### config.mk
export PLATFORM = asap7
export DESIGN_NAME = mem_access_ctrl
export DESIGN_NICKNAME = d
export VERILOG_FILES = /design/src/rtl/core_pkg.sv /design/src/rtl/mem_lane_align.sv /design/src/rtl/mem_access_ctrl.sv
export SDC_FILE = /design/constraint.sdc
export NUM_CORES = 1
export LEC_CHECK = 0
export BUFFER_PORTS_ARGS = -buffer_cell BUFx3_ASAP7_75t_R
export CAP_MARGIN = 30
export CORE_MARGIN = 1
export CORE_UTILIZATION = 38
export CORNER = TC
export CTS_BUF_LIST = BUFx16f_ASAP7_75t_R
export CTS_CLUSTER_DIAMETER = 15
export CTS_CLUSTER_SIZE = 16
export DETAILED_ROUTE_END_ITERATION = 7
export PLACE_DENSITY = 0.67
export SYNTH_ARGS = -nofsm -noshare
export SYNTH_HDL_FRONTEND = slang
export SYNTH_SLANG_ARGS = --single-unit
### constraint.sdc
# times in ps, capacitances in fF
create_clock -name clk -period 915 [get_ports clk]
set_input_delay 0 -clock clk [delete_from_list [all_inputs] [get_ports clk]]
set_output_delay 0 -clock clk [all_outputs]
set_load 0.5 [all_outputs]
### src/rtl/core_pkg.sv
// Shared types and constants for the core's load/store path.
package core_pkg;

  localparam int unsigned XLEN = 32;

  // RV32I load/store width and sign encodings carried in funct3.
  localparam logic [2:0] LS_B  = 3'd0;
  localparam logic [2:0] LS_H  = 3'd1;
  localparam logic [2:0] LS_W  = 3'd2;
  localparam logic [2:0] LS_BU = 3'd4;
  localparam logic [2:0] LS_HU = 3'd5;

  typedef enum logic [1:0] {
    StIdle,
    StReq,
    StWaitRsp,
    StDone
  } mem_state_e;

endpackage

### src/rtl/mem_lane_align.sv
// Byte-lane steering for data-memory accesses: forms byte enables and
// replicated store data, and selects and extends the load lane.
module mem_lane_align
  import core_pkg::*;
(
  input  logic [2:0]      funct3,
  input  logic [1:0]      addr_lo,
  input  logic [XLEN-1:0] wdata,
  input  logic [XLEN-1:0] rdata_raw,
  output logic [3:0]      be,
  output logic [XLEN-1:0] wdata_sh,
  output logic [XLEN-1:0] rdata_ext,
  output logic            misaligned,
  output logic            illegal
);

  logic [XLEN-1:0] byte_shift;
  logic [XLEN-1:0] half_shift;
  logic [7:0]      byte_lane;
  logic [15:0]     half_lane;

  // Move the addressed byte/half down to bit 0 of the word.
  always_comb begin
    byte_shift = rdata_raw >> {addr_lo, 3'b000};
    half_shift = rdata_raw >> {addr_lo[1], 4'b0000};
    byte_lane  = byte_shift[7:0];
    half_lane  = half_shift[15:0];
  end

  // Store side: enables, replicated data, and legality of the width/offset pair.
  always_comb begin
    be         = 4'b0000;
    wdata_sh   = wdata;
    misaligned = 1'b0;
    illegal    = 1'b0;
    case (funct3)
      LS_B, LS_BU: begin
        be       = 4'b0001 << addr_lo;
        wdata_sh = {4{wdata[7:0]}};
      end
      LS_H, LS_HU: begin
        be         = 4'b0011 << {addr_lo[1], 1'b0};
        wdata_sh   = {2{wdata[15:0]}};
        misaligned = addr_lo[0];
      end
      LS_W: begin
        be         = 4'b1111;
        misaligned = (addr_lo != 2'b00);
      end
      default: illegal = 1'b1;
    endcase
  end

  // Load side: sign- or zero-extend the selected lane.
  always_comb begin
    rdata_ext = '0;
    case (funct3)
      LS_B:    rdata_ext = {{(XLEN-8){byte_lane[7]}}, byte_lane};
      LS_BU:   rdata_ext = {{(XLEN-8){1'b0}}, byte_lane};
      LS_H:    rdata_ext = {{(XLEN-16){half_lane[15]}}, half_lane};
      LS_HU:   rdata_ext = {{(XLEN-16){1'b0}}, half_lane};
      LS_W:    rdata_ext = rdata_raw;
      default: rdata_ext = '0;
    endcase
  end

endmodule

### src/rtl/mem_access_ctrl.sv
// Memory-stage load/store sequencer: single outstanding access on the data bus,
// holds the pipeline while the access is in flight.
module mem_access_ctrl #(
  parameter int unsigned XLEN   = 32,  // only 32 is supported
  parameter int unsigned ADDR_W = 32
) (
  input  logic              clk,
  input  logic              rst,
  input  logic              req_valid,
  input  logic              req_read,
  input  logic              req_write,
  input  logic [2:0]        req_funct3,
  input  logic [ADDR_W-1:0] req_addr,
  input  logic [XLEN-1:0]   req_wdata,
  output logic              stall,
  output logic [XLEN-1:0]   rdata,
  output logic              rdata_valid,
  output logic              fault,
  output logic              bus_req,
  output logic              bus_we,
  output logic [ADDR_W-1:0] bus_addr,
  output logic [XLEN-1:0]   bus_wdata,
  output logic [3:0]        bus_be,
  input  logic              bus_gnt,
  input  logic              bus_rvalid,
  input  logic [XLEN-1:0]   bus_rdata
);

  core_pkg::mem_state_e state_q;

  logic [2:0]      funct3_q;
  logic [1:0]      addr_lo_q;
  logic            new_acc;
  logic            acc_bad;
  logic [2:0]      al_funct3;
  logic [1:0]      al_addr_lo;
  logic [3:0]      al_be;
  logic [XLEN-1:0] al_wdata;
  logic [XLEN-1:0] al_rdata;
  logic            al_misaligned;
  logic            al_illegal;

  // One aligner serves both directions: it decodes the incoming request while idle
  // and extends the returned word using the latched width/offset otherwise.
  always_comb begin
    if (state_q == core_pkg::StIdle) begin
      al_funct3  = req_funct3;
      al_addr_lo = req_addr[1:0];
    end else begin
      al_funct3  = funct3_q;
      al_addr_lo = addr_lo_q;
    end
  end

  mem_lane_align u_align (
    .funct3     (al_funct3),
    .addr_lo    (al_addr_lo),
    .wdata      (req_wdata),
    .rdata_raw  (bus_rdata),
    .be         (al_be),
    .wdata_sh   (al_wdata),
    .rdata_ext  (al_rdata),
    .misaligned (al_misaligned),
    .illegal    (al_illegal)
  );

  // Request decode and the combinational pipeline hold.
  always_comb begin
    new_acc = req_valid & (req_read | req_write);
    acc_bad = al_misaligned | al_illegal;
    stall   = ((state_q == core_pkg::StIdle) & new_acc & ~acc_bad) |
              (state_q == core_pkg::StReq) | (state_q == core_pkg::StWaitRsp);
  end

  // Access sequencer with registered bus fields and result pulses.
  always_ff @(posedge clk) begin
    if (rst) begin
      state_q     <= core_pkg::StIdle;
      funct3_q    <= 3'd0;
      addr_lo_q   <= 2'b00;
      bus_req     <= 1'b0;
      bus_we      <= 1'b0;
      bus_addr    <= '0;
      bus_wdata   <= '0;
      bus_be      <= 4'b0000;
      rdata       <= '0;
      rdata_valid <= 1'b0;
      fault       <= 1'b0;
    end else begin
      rdata_valid <= 1'b0;
      fault       <= 1'b0;
      unique case (state_q)
        core_pkg::StIdle: begin
          if (new_acc) begin
            if (acc_bad) begin
              fault <= 1'b1;
            end else begin
              funct3_q  <= req_funct3;
              addr_lo_q <= req_addr[1:0];
              bus_req   <= 1'b1;
              bus_we    <= req_write;
              bus_addr  <= {req_addr[ADDR_W-1:2], 2'b00};
              bus_wdata <= req_write ? al_wdata : '0;
              bus_be    <= req_write ? al_be : 4'b0000;
              state_q   <= core_pkg::StReq;
            end
          end
        end
        core_pkg::StReq: begin
          // A same-cycle rvalid here is not a response to this access.
          if (bus_gnt) begin
            bus_req <= 1'b0;
            state_q <= bus_we ? core_pkg::StDone : core_pkg::StWaitRsp;
          end
        end
        core_pkg::StWaitRsp: begin
          if (bus_rvalid) begin
            rdata       <= al_rdata;
            rdata_valid <= 1'b1;
            state_q     <= core_pkg::StDone;
          end
        end
        core_pkg::StDone: begin
          state_q <= core_pkg::StIdle;
        end
      endcase
    end
  end

endmodule

==> results of run 1 <==
layout make-up:
type | instances | area, µm² | area share
Tie cell | 2 | 0.0875 | 0.000778
Tap cell | 108 | 3.15 | 0.0280
Multi-Input combinational cell | 403 | 42.5 | 0.378
Clock buffer | 10 | 3.21 | 0.0285
Inverter | 109 | 4.78 | 0.0425
Timing Repair Buffer | 319 | 26.5 | 0.235
Sequential cell | 109 | 31.8 | 0.283
Clock inverter | 6 | 0.437 | 0.00389
worst min path at each step:
stage	start	endpoint	slack [ps]
final	req_addr[5]	bus_addr[5]	2
after global routing	req_addr[8]	bus_addr[8]	2
after CTS	req_addr[5]	bus_addr[5]	0.02
after detailed placement	bus_rvalid	rdata_valid	21
after global placement	bus_rvalid	rdata_valid	21
after floorplan	bus_rvalid	rdata_valid	2
cell families (layout without fill, tap and decap cells):
kind of cell,Yosys count,count (layout),synth area share
other,1,2,0.000521
AOI/OAI and AO/OA,226,226,0.317
DFF,109,109,0.379
and+or+nand+nor,177,177,0.190
buffers and inverters,165,444,0.114
Yosys cell counts:
cell / instances / area (µm²)
AND3x1: 66 / 5.77
NAND2x2: 2 / 0.292
TIELOx1: 1 / 0.0437
OA21x2: 28 / 2.86
AO22x1: 8 / 1.05
AO221x1: 3 / 0.437
BUFx12f: 2 / 0.525
INVx1: 109 / 4.77
OR5x1: 2 / 0.233
AO21x1: 78 / 6.82
OAI21x1: 2 / 0.233
NOR2x1: 9 / 0.787
OR3x1: 7 / 0.612
BUFx3: 5 / 0.437
NAND3x1: 2 / 0.321
NAND2x1: 31 / 2.71
AOI221x1: 24 / 4.90
AND2x2: 19 / 1.66
AO31x2: 2 / 0.467
OA211x2: 61 / 7.12
AO32x1: 8 / 0.933
DFFHQNx1: 109 / 31.8
BUFx6f: 2 / 0.292
NOR3x1: 1 / 0.160
BUFx2: 45 / 3.28
OR2x2: 35 / 3.06
AO211x2: 1 / 0.233
BUFx4f: 2 / 0.233
AND4x1: 3 / 0.306
AOI211x1: 1 / 0.175
AOI21x1: 2 / 0.233
AOI22x1: 8 / 1.17
power by group through the flow:
stage,Combinational [µW],Sequential (µW),Clock [µW]
final,322,214,134
after global routing,338,216,139
after CTS,322,214,135
after detailed placement,307,218,0
after global placement,306,218,0
after floorplan,249,215,0
routing by layer:
layer | wire length, µm | share of wire
M4 | 201 | 0.091
M6 | 0 | 0
M2 | 869 | 0.39
M5 | 146 | 0.066
M7 | 0 | 0
M3 | 994 | 0.45
repair_timing:
action / CTS / global route
endpoints found under the hold margin: 54 / 0
gates resized for setup: 0 / 0
hold buffers: 107 / 0
flip-flops by register name, indices dropped and copies added (netlist names):
register / cells
rdata: 32
state_q: 2
bus_we: 1
bus_addr: 30
bus_req: 1
addr_lo_q: 2
bus_be: 4
rdata_valid: 1
fault: 1
bus_wdata: 32
funct3_q: 3
worst max-delay path: cells and delay by family, from the launching register on:
kind,cells,cell delay [ps]
AOI/OAI and AO/OA,1,109
DFF,1,81
and+or+nand+nor,4,228
buffers and inverters,2,100
through the flow:
step / power, µW / instance area [µm²] / utilization / hold WS [ps]
6_report: 670 / 112 / 0.521 / 1.93
3_5_place_dp: 526 / 101 / 0.468 / 21.3
2_1_floorplan: 464 / 84.0 / - / 1.85
5_1_grt: 693 / 112 / 0.521 / 1.51
4_1_cts: 671 / 112 / 0.521 / 0.0244
3_3_place_gp: 524 / 101 / 0.467 / 21.4
==> impl_metrics.csv, run 1 <==
group,metric,value,unit
status,status,"finished, final reports clean",
routing,dr.pass1.iters,4,
global_route,grt_max_degree,75,
sta,fin_crit_sh,0.648,
global_route,grt_pass1_vias,6927,
sta,period_minus_slack,593,ps
power_and_ir_drop,swShare,0.340,
sta,fmaxAchievable,1690,MHz
logic_synthesis,synth-seq-area-share,0.379,
setup_path,crit_chain,"NAND2x2, OR2x2, AND2x2, AOI211x1, BUFx3, OR3x1, BUFx3",
routing,vias_per_cell,6.76,
die,die_y,16.9,µm
sta,setup_tns,0,ps
die,ioPinCount,211,
routing,avgRoutedWirePerCell,2.08,µm
logic_synthesis,synth_area,83.9,µm²
final_layout,finalNetCount,1059,
clock_tree,numCtsBuffers,9,
placement,dp_slack,358,ps
setup_path,reg2reg_slack,344,ps
final_layout,mostFrequentLayoutCell,"BUFx3",
final_layout,final_cell_mix,"BUFx3 (211), INVx1 (109), DFFHQNx1 (109), BUFx2 (107), AO21x1 (78)",
global_route,grt_use_total,0.0929,
setup_path,critPathMaxStageDelay,109,ps
setup_path,crit_type,"reg -> out",
setup_path,endpoint_kind,"primary output",
final_layout,area_growth,34.0,%
flow_run,cap_violations,0,
power_and_ir_drop,p_leak,0.114,µW
final_layout,fillers,1128,
setup_path,r2r_start,"state_q[1]",
final_layout,instances_no_fill,1066,
hold_path,hold_depth,3,
setup_path,crit_arrival,593,ps
sta,slew_violations,0,
power_and_ir_drop,p_comb_frac,0.481,
routing,drc,0,
clock_tree,cts_setup_buffers,0,
clock_tree,cts.sinks,109,
die,core_area,216,µm²
final_layout,drive_gt1_frac,0.504,
routing,drt_wl_total,2210,µm
power_and_ir_drop,p_seq_frac,0.319,
placement,routabilityCongestion,0.573,
sta,fin_skew,4.35,ps
sta,setup_ws,322,ps
clock_tree,clk_latency,49,ps
die,dieArea,284,µm²
sta,setup_viol,0,
clock_tree,clk_pin_slew,15,ps
die,start_util,0.389,
logic_synthesis,syn_avg_cell_area,0.124,µm²
clock_tree,cts_buffer_depth,2,
clock_tree,htreeDepth,3,
logic_synthesis,yosys_warnings,1,
final_layout,diodes,0,
sta,rsz0062_at_grt,"no",
setup_path,critPathLaunch,"state_q[1]",
routing,detailroute.via_count,7204,
global_route,grt_util_m4,0.0238,
global_route,grt_pass1_wl,3430,µm
routing,first_iter_violations,169,
clock_tree,cts_tree,"built",
global_route,busiest_layer,"M2",
die,num_rows,54,
hold_path,hold_path_class,"in -> reg",
sta,hold_viol_final,0,
setup_path,critical_path_required,915,ps
power_and_ir_drop,netSwitchingPower,228,µW
logic_synthesis,synthDistinctLibCells,32,
global_route,use_m3,0.175,
logic_synthesis,synth_seq_cells,109,
setup_path,r2r_cells,7,
placement,dp_hpwl,1600,µm
logic_synthesis,syn-instance-count,678,
power_and_ir_drop,power_density,5950,mW/mm²
die,dieWidth,16.9,µm
placement,numPortBuffers,208,
power_and_ir_drop,clock_power_share,0.200,
global_route,grt_overflow,0,
setup_path,cp_slowest_cell,"AOI211x1",
routing,antenna_left,0,
power_and_ir_drop,vdd_ir_drop_max,0.00173,V
setup_path,critPathCapture,"stall",
global_route,use_m2,0.215,
power_and_ir_drop,internal_power,442,µW
setup_path,worst_path_most_repeated_cell,"BUFx3",
setup_path,worstSetupStartpointType,"flop",
setup_path,crit_fanout,40,
sta,worstMarginPinSlew,252,ps
sta,max-slew-margin-rel,0.214,
setup_path,reg2reg_to,"bus_be[1]",
clock_tree,root_buffer,"BUFx16f",
placement,dp.cells,943,
(Power assumes the default switching activity.)
==> run 2: changes to the inputs <==
Settings changed: PLACE_DENSITY 0.67 to 0.7.
Clock period 915 ps to 516 ps, I/O delays scaled along.
==> impl_metrics.csv, run 2 (same netlist as run 1, synthesis figures left out) <==
group,metric,value,unit
sta,fin_crit_sh,0.879,
die,start_util,0.389,
die,num_rows,54,
setup_path,crit_arrival,453,ps
setup_path,worst_path_most_repeated_cell,"BUFx3",
clock_tree,cts.sinks,109,
power_and_ir_drop,power_density,10700,mW/mm²
clock_tree,post_cts_resized,0,
sta,max-slew-margin-rel,0.449,
routing,antenna_left,0,
setup_path,critPathMaxStageDelay,80,ps
clock_tree,clk_latency,50,ps
global_route,grt_max_degree,58,
sta,fin_skew,5.14,ps
clock_tree,cts_tree,"built",
final_layout,final_cell_mix,"BUFx3 (219), BUFx2 (110), INVx1 (109), DFFHQNx1 (109), AO21x1 (78)",
placement,routabilityCongestion,0.596,
clock_tree,numCtsBuffers,9,
global_route,grt_pass1_wl,3460,µm
global_route,grt_pass1_vias,6959,
power_and_ir_drop,vdd_ir_drop_max,0.00361,V
power_and_ir_drop,netSwitchingPower,411,µW
hold_path,min-delay-start,"req_addr[10]",
setup_path,critical_path_required,516,ps
power_and_ir_drop,clock_power_share,0.210,
power_and_ir_drop,p_comb_frac,0.477,
hold_path,hold_path_class,"in -> reg",
sta,fmaxAchievable,2210,MHz
setup_path,reg2reg_to,"rdata[10]",
setup_path,crit_fanout,22,
sta,holdWs,1.41,ps
placement,numPortBuffers,208,
die,dieArea,284,µm²
hold_path,hold_depth,3,
sta,setup_viol,0,
flow_run,cap_violations,0,
routing,detailroute.via_count,7308,
sta,hold_viol_final,0,
setup_path,r2r_cells,8,
power_and_ir_drop,internal_power,802,µW
routing,first_iter_violations,212,
clock_tree,clk_pin_slew,15,ps
final_layout,mostFrequentLayoutCell,"BUFx3",
clock_tree,root_buffer,"BUFx16f",
placement,dp_hpwl,1620,µm
setup_path,worstSetupStartpointType,"flop",
die,core_area,216,µm²
routing,drc,0,
setup_path,cp_slowest_cell,"DFFHQNx1",
clock_tree,cts_setup_buffers,0,
clock_tree,htreeDepth,3,
sta,rsz0062_at_grt,"no",
sta,worstMarginPinSlew,176,ps
routing,drt_wl_total,2240,µm
final_layout,area_growth,35.4,%
die,dieWidth,16.9,µm
final_layout,top_regs,"bus_wdata (32), rdata (32), bus_addr (30)",
setup_path,endpoint_kind,"primary output",
setup_path,cp_top_family,"simple AND/OR/NAND/NOR gates",
power_and_ir_drop,swShare,0.339,
routing,vias_per_cell,6.79,
final_layout,drive_gt1_frac,0.510,
sta,setup_tns,0,ps
hold_path,hold_path_end,"bus_addr[10]",
power_and_ir_drop,p_seq_frac,0.313,
setup_path,crit_chain,"NAND2x2, BUFx3, OR2x2, AO22x1, AOI211x1, BUFx3, OR3x1, BUFx3",
setup_path,r2r_start,"state_q[1]",
power_and_ir_drop,p_leak,0.115,µW
setup_path,critPathLaunch,"state_q[1]",
setup_path,reg2reg_slack,68,ps
routing,avgRoutedWirePerCell,2.08,µm
sta,period_minus_slack,453,ps
clock_tree,cts_buffer_depth,2,
die,ioPinCount,211,
die,die_y,16.9,µm
status,status,"finished, final reports clean",
routing,dr.pass1.iters,4,
setup_path,path_buf_inv,3,
final_layout,diodes,0,
global_route,grt_use_total,0.0939,
global_route,grt_overflow,0,
sta,slew_violations,0,
final_layout,finalNetCount,1070,
setup_path,crit_type,"reg -> out",
setup_path,path_depth,8,
==> run 2: worst min-delay path, stage by stage <==
cell	delay, ps
BUFx3	12
OR2x2	17
OA211x2	22
==> run 2: worst max-delay path by stage <==
stage / to
after global placement: bus_wdata[2]
after CTS: stall
after global routing: stall
after detailed placement: bus_addr[4]
after floorplan: bus_wdata[2]
final: stall
==> run 2: final cells by class <==
type,instances,area [µm²]
Multi-Input combinational cell,403,42.5
Clock inverter,5,0.452
Sequential cell,109,31.8
Clock buffer,11,3.53
Timing Repair Buffer,330,27.3
Tap cell,108,3.15
Fill cell,1070,102
Inverter,109,4.78
Tie cell,2,0.0875
==> run 2: per-layer routing <==
layer | GRT usage | routed length [µm]
M2 | 0.212 | 850
M4 | 0.0281 | 204
M5 | 0.0400 | 144
M3 | 0.180 | 1040
M6 | 0 | 0
M7 | 0 | 0
==> run 2: through the flow <==
stage / worst slack [ps] / total power (µW) / area (µm²) / instances / utilization
4_1_cts: 61.3 / 1210 / 114 / 1077 / 0.527
5_1_grt: 39.0 / 1250 / 114 / 1077 / 0.527
6_report: 62.6 / 1210 / 114 / 1077 / 0.527
3_3_place_gp: 98.8 / 935 / 102 / 950 / 0.471
2_1_floorplan: 189 / 823 / 84.0 / 679 / -
3_5_place_dp: 92.9 / 938 / 102 / 951 / 0.471
==> run 2: power by group through the flow <==
stage / combinational, µW / clock, µW / sequential [µW]
finish: 579 / 255 / 379
global route: 606 / 264 / 382
CTS: 577 / 257 / 380
detailed placement: 551 / 0 / 387
global placement: 548 / 0 / 387
floorplan: 442 / 0 / 382
==> run 2: what timing repair did <==
| item | in CTS | in global routing |
|---|---|---|
| hold buffers | 110 | 0 |
| hold endpoints to repair | 53 | 0 |
| endpoints found under the setup margin | 0 | 0 |
==> run 3: changes to the inputs <==
Settings changed: PLACE_DENSITY 0.7 to 0.67.
Clock period 516 ps to 500 ps, I/O delays scaled along.
==> impl_metrics.csv, run 3 (same netlist as run 1, synthesis figures left out) <==
group,metric,value,unit
routing,dr.pass1.iters,4,
setup_path,critPathLaunch,"state_q[1]",
clock_tree,cts_buffer_depth,2,
global_route,grt_pass1_vias,6828,
routing,drt_wl_total,2240,µm
setup_path,crit_fanout,40,
routing,detailroute.via_count,7309,
global_route,grt_overflow,0,
sta,rsz0062_at_grt,"no",
die,num_rows,54,
global_route,use_m2,0.215,
routing,drc,0,
sta,setup_viol,0,
clock_tree,root_buffer,"BUFx16f",
setup_path,endpoint_kind,"primary output",
status,status,"finished, final reports clean",
clock_tree,numCtsBuffers,9,
clock_tree,clk_latency,50,ps
routing,first_iter_violations,161,
die,die_y,16.9,µm
final_layout,final_cell_mix,"BUFx3 (214), BUFx2 (114), DFFHQNx1 (109), INVx1 (108), AO21x1 (78)",
final_layout,mostFrequentLayoutCell,"BUFx3",
die,ioPinCount,211,
placement,numPortBuffers,208,
global_route,use_m3,0.171,
final_layout,top_regs,"bus_wdata (32), rdata (32), bus_addr (30)",
setup_path,r2r_cells,8,
sta,fmaxAchievable,2330,MHz
setup_path,worstSetupStartpointType,"flop",
global_route,grt_use_total,0.0932,
sta,fin_skew,4.78,ps
setup_path,critical_path_required,500,ps
die,dieArea,284,µm²
global_route,grt_util_m4,0.0259,
sta,holdWs,2.89,ps
sta,worstMarginPinSlew,187,ps
routing,vias_per_cell,6.77,
die,start_util,0.389,
die,dieWidth,16.9,µm
hold_path,hold_depth,3,
final_layout,area_growth,36.5,%
sta,max-slew-margin-rel,0.417,
setup_path,crit_type,"reg -> out",
clock_tree,post_cts_resized,0,
power_and_ir_drop,p_leak,0.116,µW
setup_path,reg2reg_to,"bus_addr[6]",
flow_run,cap_violations,0,
placement,routabilityCongestion,0.592,
placement,dp_hpwl,1610,µm
clock_tree,cts.sinks,109,
sta,slew_violations,0,
global_route,grt_max_degree,60,
sta,hold_viol_final,0,
sta,fin_crit_sh,0.860,
sta,period_minus_slack,430,ps
routing,avgRoutedWirePerCell,2.07,µm
final_layout,drive_gt1_frac,0.512,
setup_path,critPathCapture,"stall",
routing,antenna_left,0,
clock_tree,htreeDepth,3,
clock_tree,clk_pin_slew,14,ps
clock_tree,cts_tree,"built",
final_layout,finalNetCount,1072,
setup_path,reg2reg_slack,74,ps
final_layout,diodes,0,
global_route,grt_pass1_wl,3430,µm
die,core_area,216,µm²
power_and_ir_drop,vdd_ir_drop_max,0.00371,V
global_route,busiest_layer,"M2",
setup_path,r2r_start,"state_q[1]",
hold_path,hold_path_class,"in -> reg",
power_and_ir_drop,power_density,10900,mW/mm²
setup_path,crit_arrival,430,ps
sta,setup_tns,0,ps
## run 3: what timing repair did
action | CTS | global route
setup buffers | 0 | 0
endpoints found under the hold margin | 58 | 0
hold buffers | 114 | 0
## run 3: layout make-up
type                            instances  area (µm²)
Timing Repair Buffer                  332        27.7
Multi-Input combinational cell        403        42.5
Clock buffer                           11        3.53
Tie cell                                2      0.0875
Sequential cell                       109        31.8
Clock inverter                          5       0.948
Fill cell                            1090         101
Tap cell                              108        3.15
Inverter                              109        4.78
## run 3: metrics by stage
step / setup WS, ps / util / instance area, µm² / instances / power, µW
floorplan: 173 / - / 84.0 / 679 / 850
global placement: 78.8 / 0.471 / 102 / 948 / 965
detailed placement: 75.6 / 0.472 / 102 / 949 / 966
CTS: 63.7 / 0.531 / 115 / 1079 / 1260
global route: 44.2 / 0.531 / 115 / 1079 / 1300
finish: 70.0 / 0.531 / 115 / 1079 / 1250
## run 3: layer usage
metal | vias to the layer above | wire [µm]
M7 | - | 0
M6 | 0 | 0
M5 | 0 | 163
M4 | 161 | 198
M3 | 476 | 996
M2 | 3762 | 878
M1 | 2910 | -
## run 3: worst min-delay path by stage
stage | startpoint | endpoint
global placement | bus_rvalid | rdata_valid
CTS | req_addr[7] | bus_addr[7]
floorplan | bus_rvalid | rdata_valid
finish | req_addr[7] | bus_addr[7]
detailed placement | bus_rvalid | rdata_valid
global route | req_addr[7] | bus_addr[7]
## run 3: critical path, stage by stage, from the launching register on
cell and delay [ps]:
DFFHQNx1 80, NAND2x2 43, BUFx3 51, OR2x2 32
AO22x1 31, AOI211x1 39, BUFx6f 42, OR3x1 37
BUFx3 19
## run 3: power by group
| group | switching [µW] | internal, µW |
|---|---|---|
| registers | 26.2 | 365 |
| logic | 287 | 308 |
| clock network | 110 | 158 |
| total | 423 | 830 |
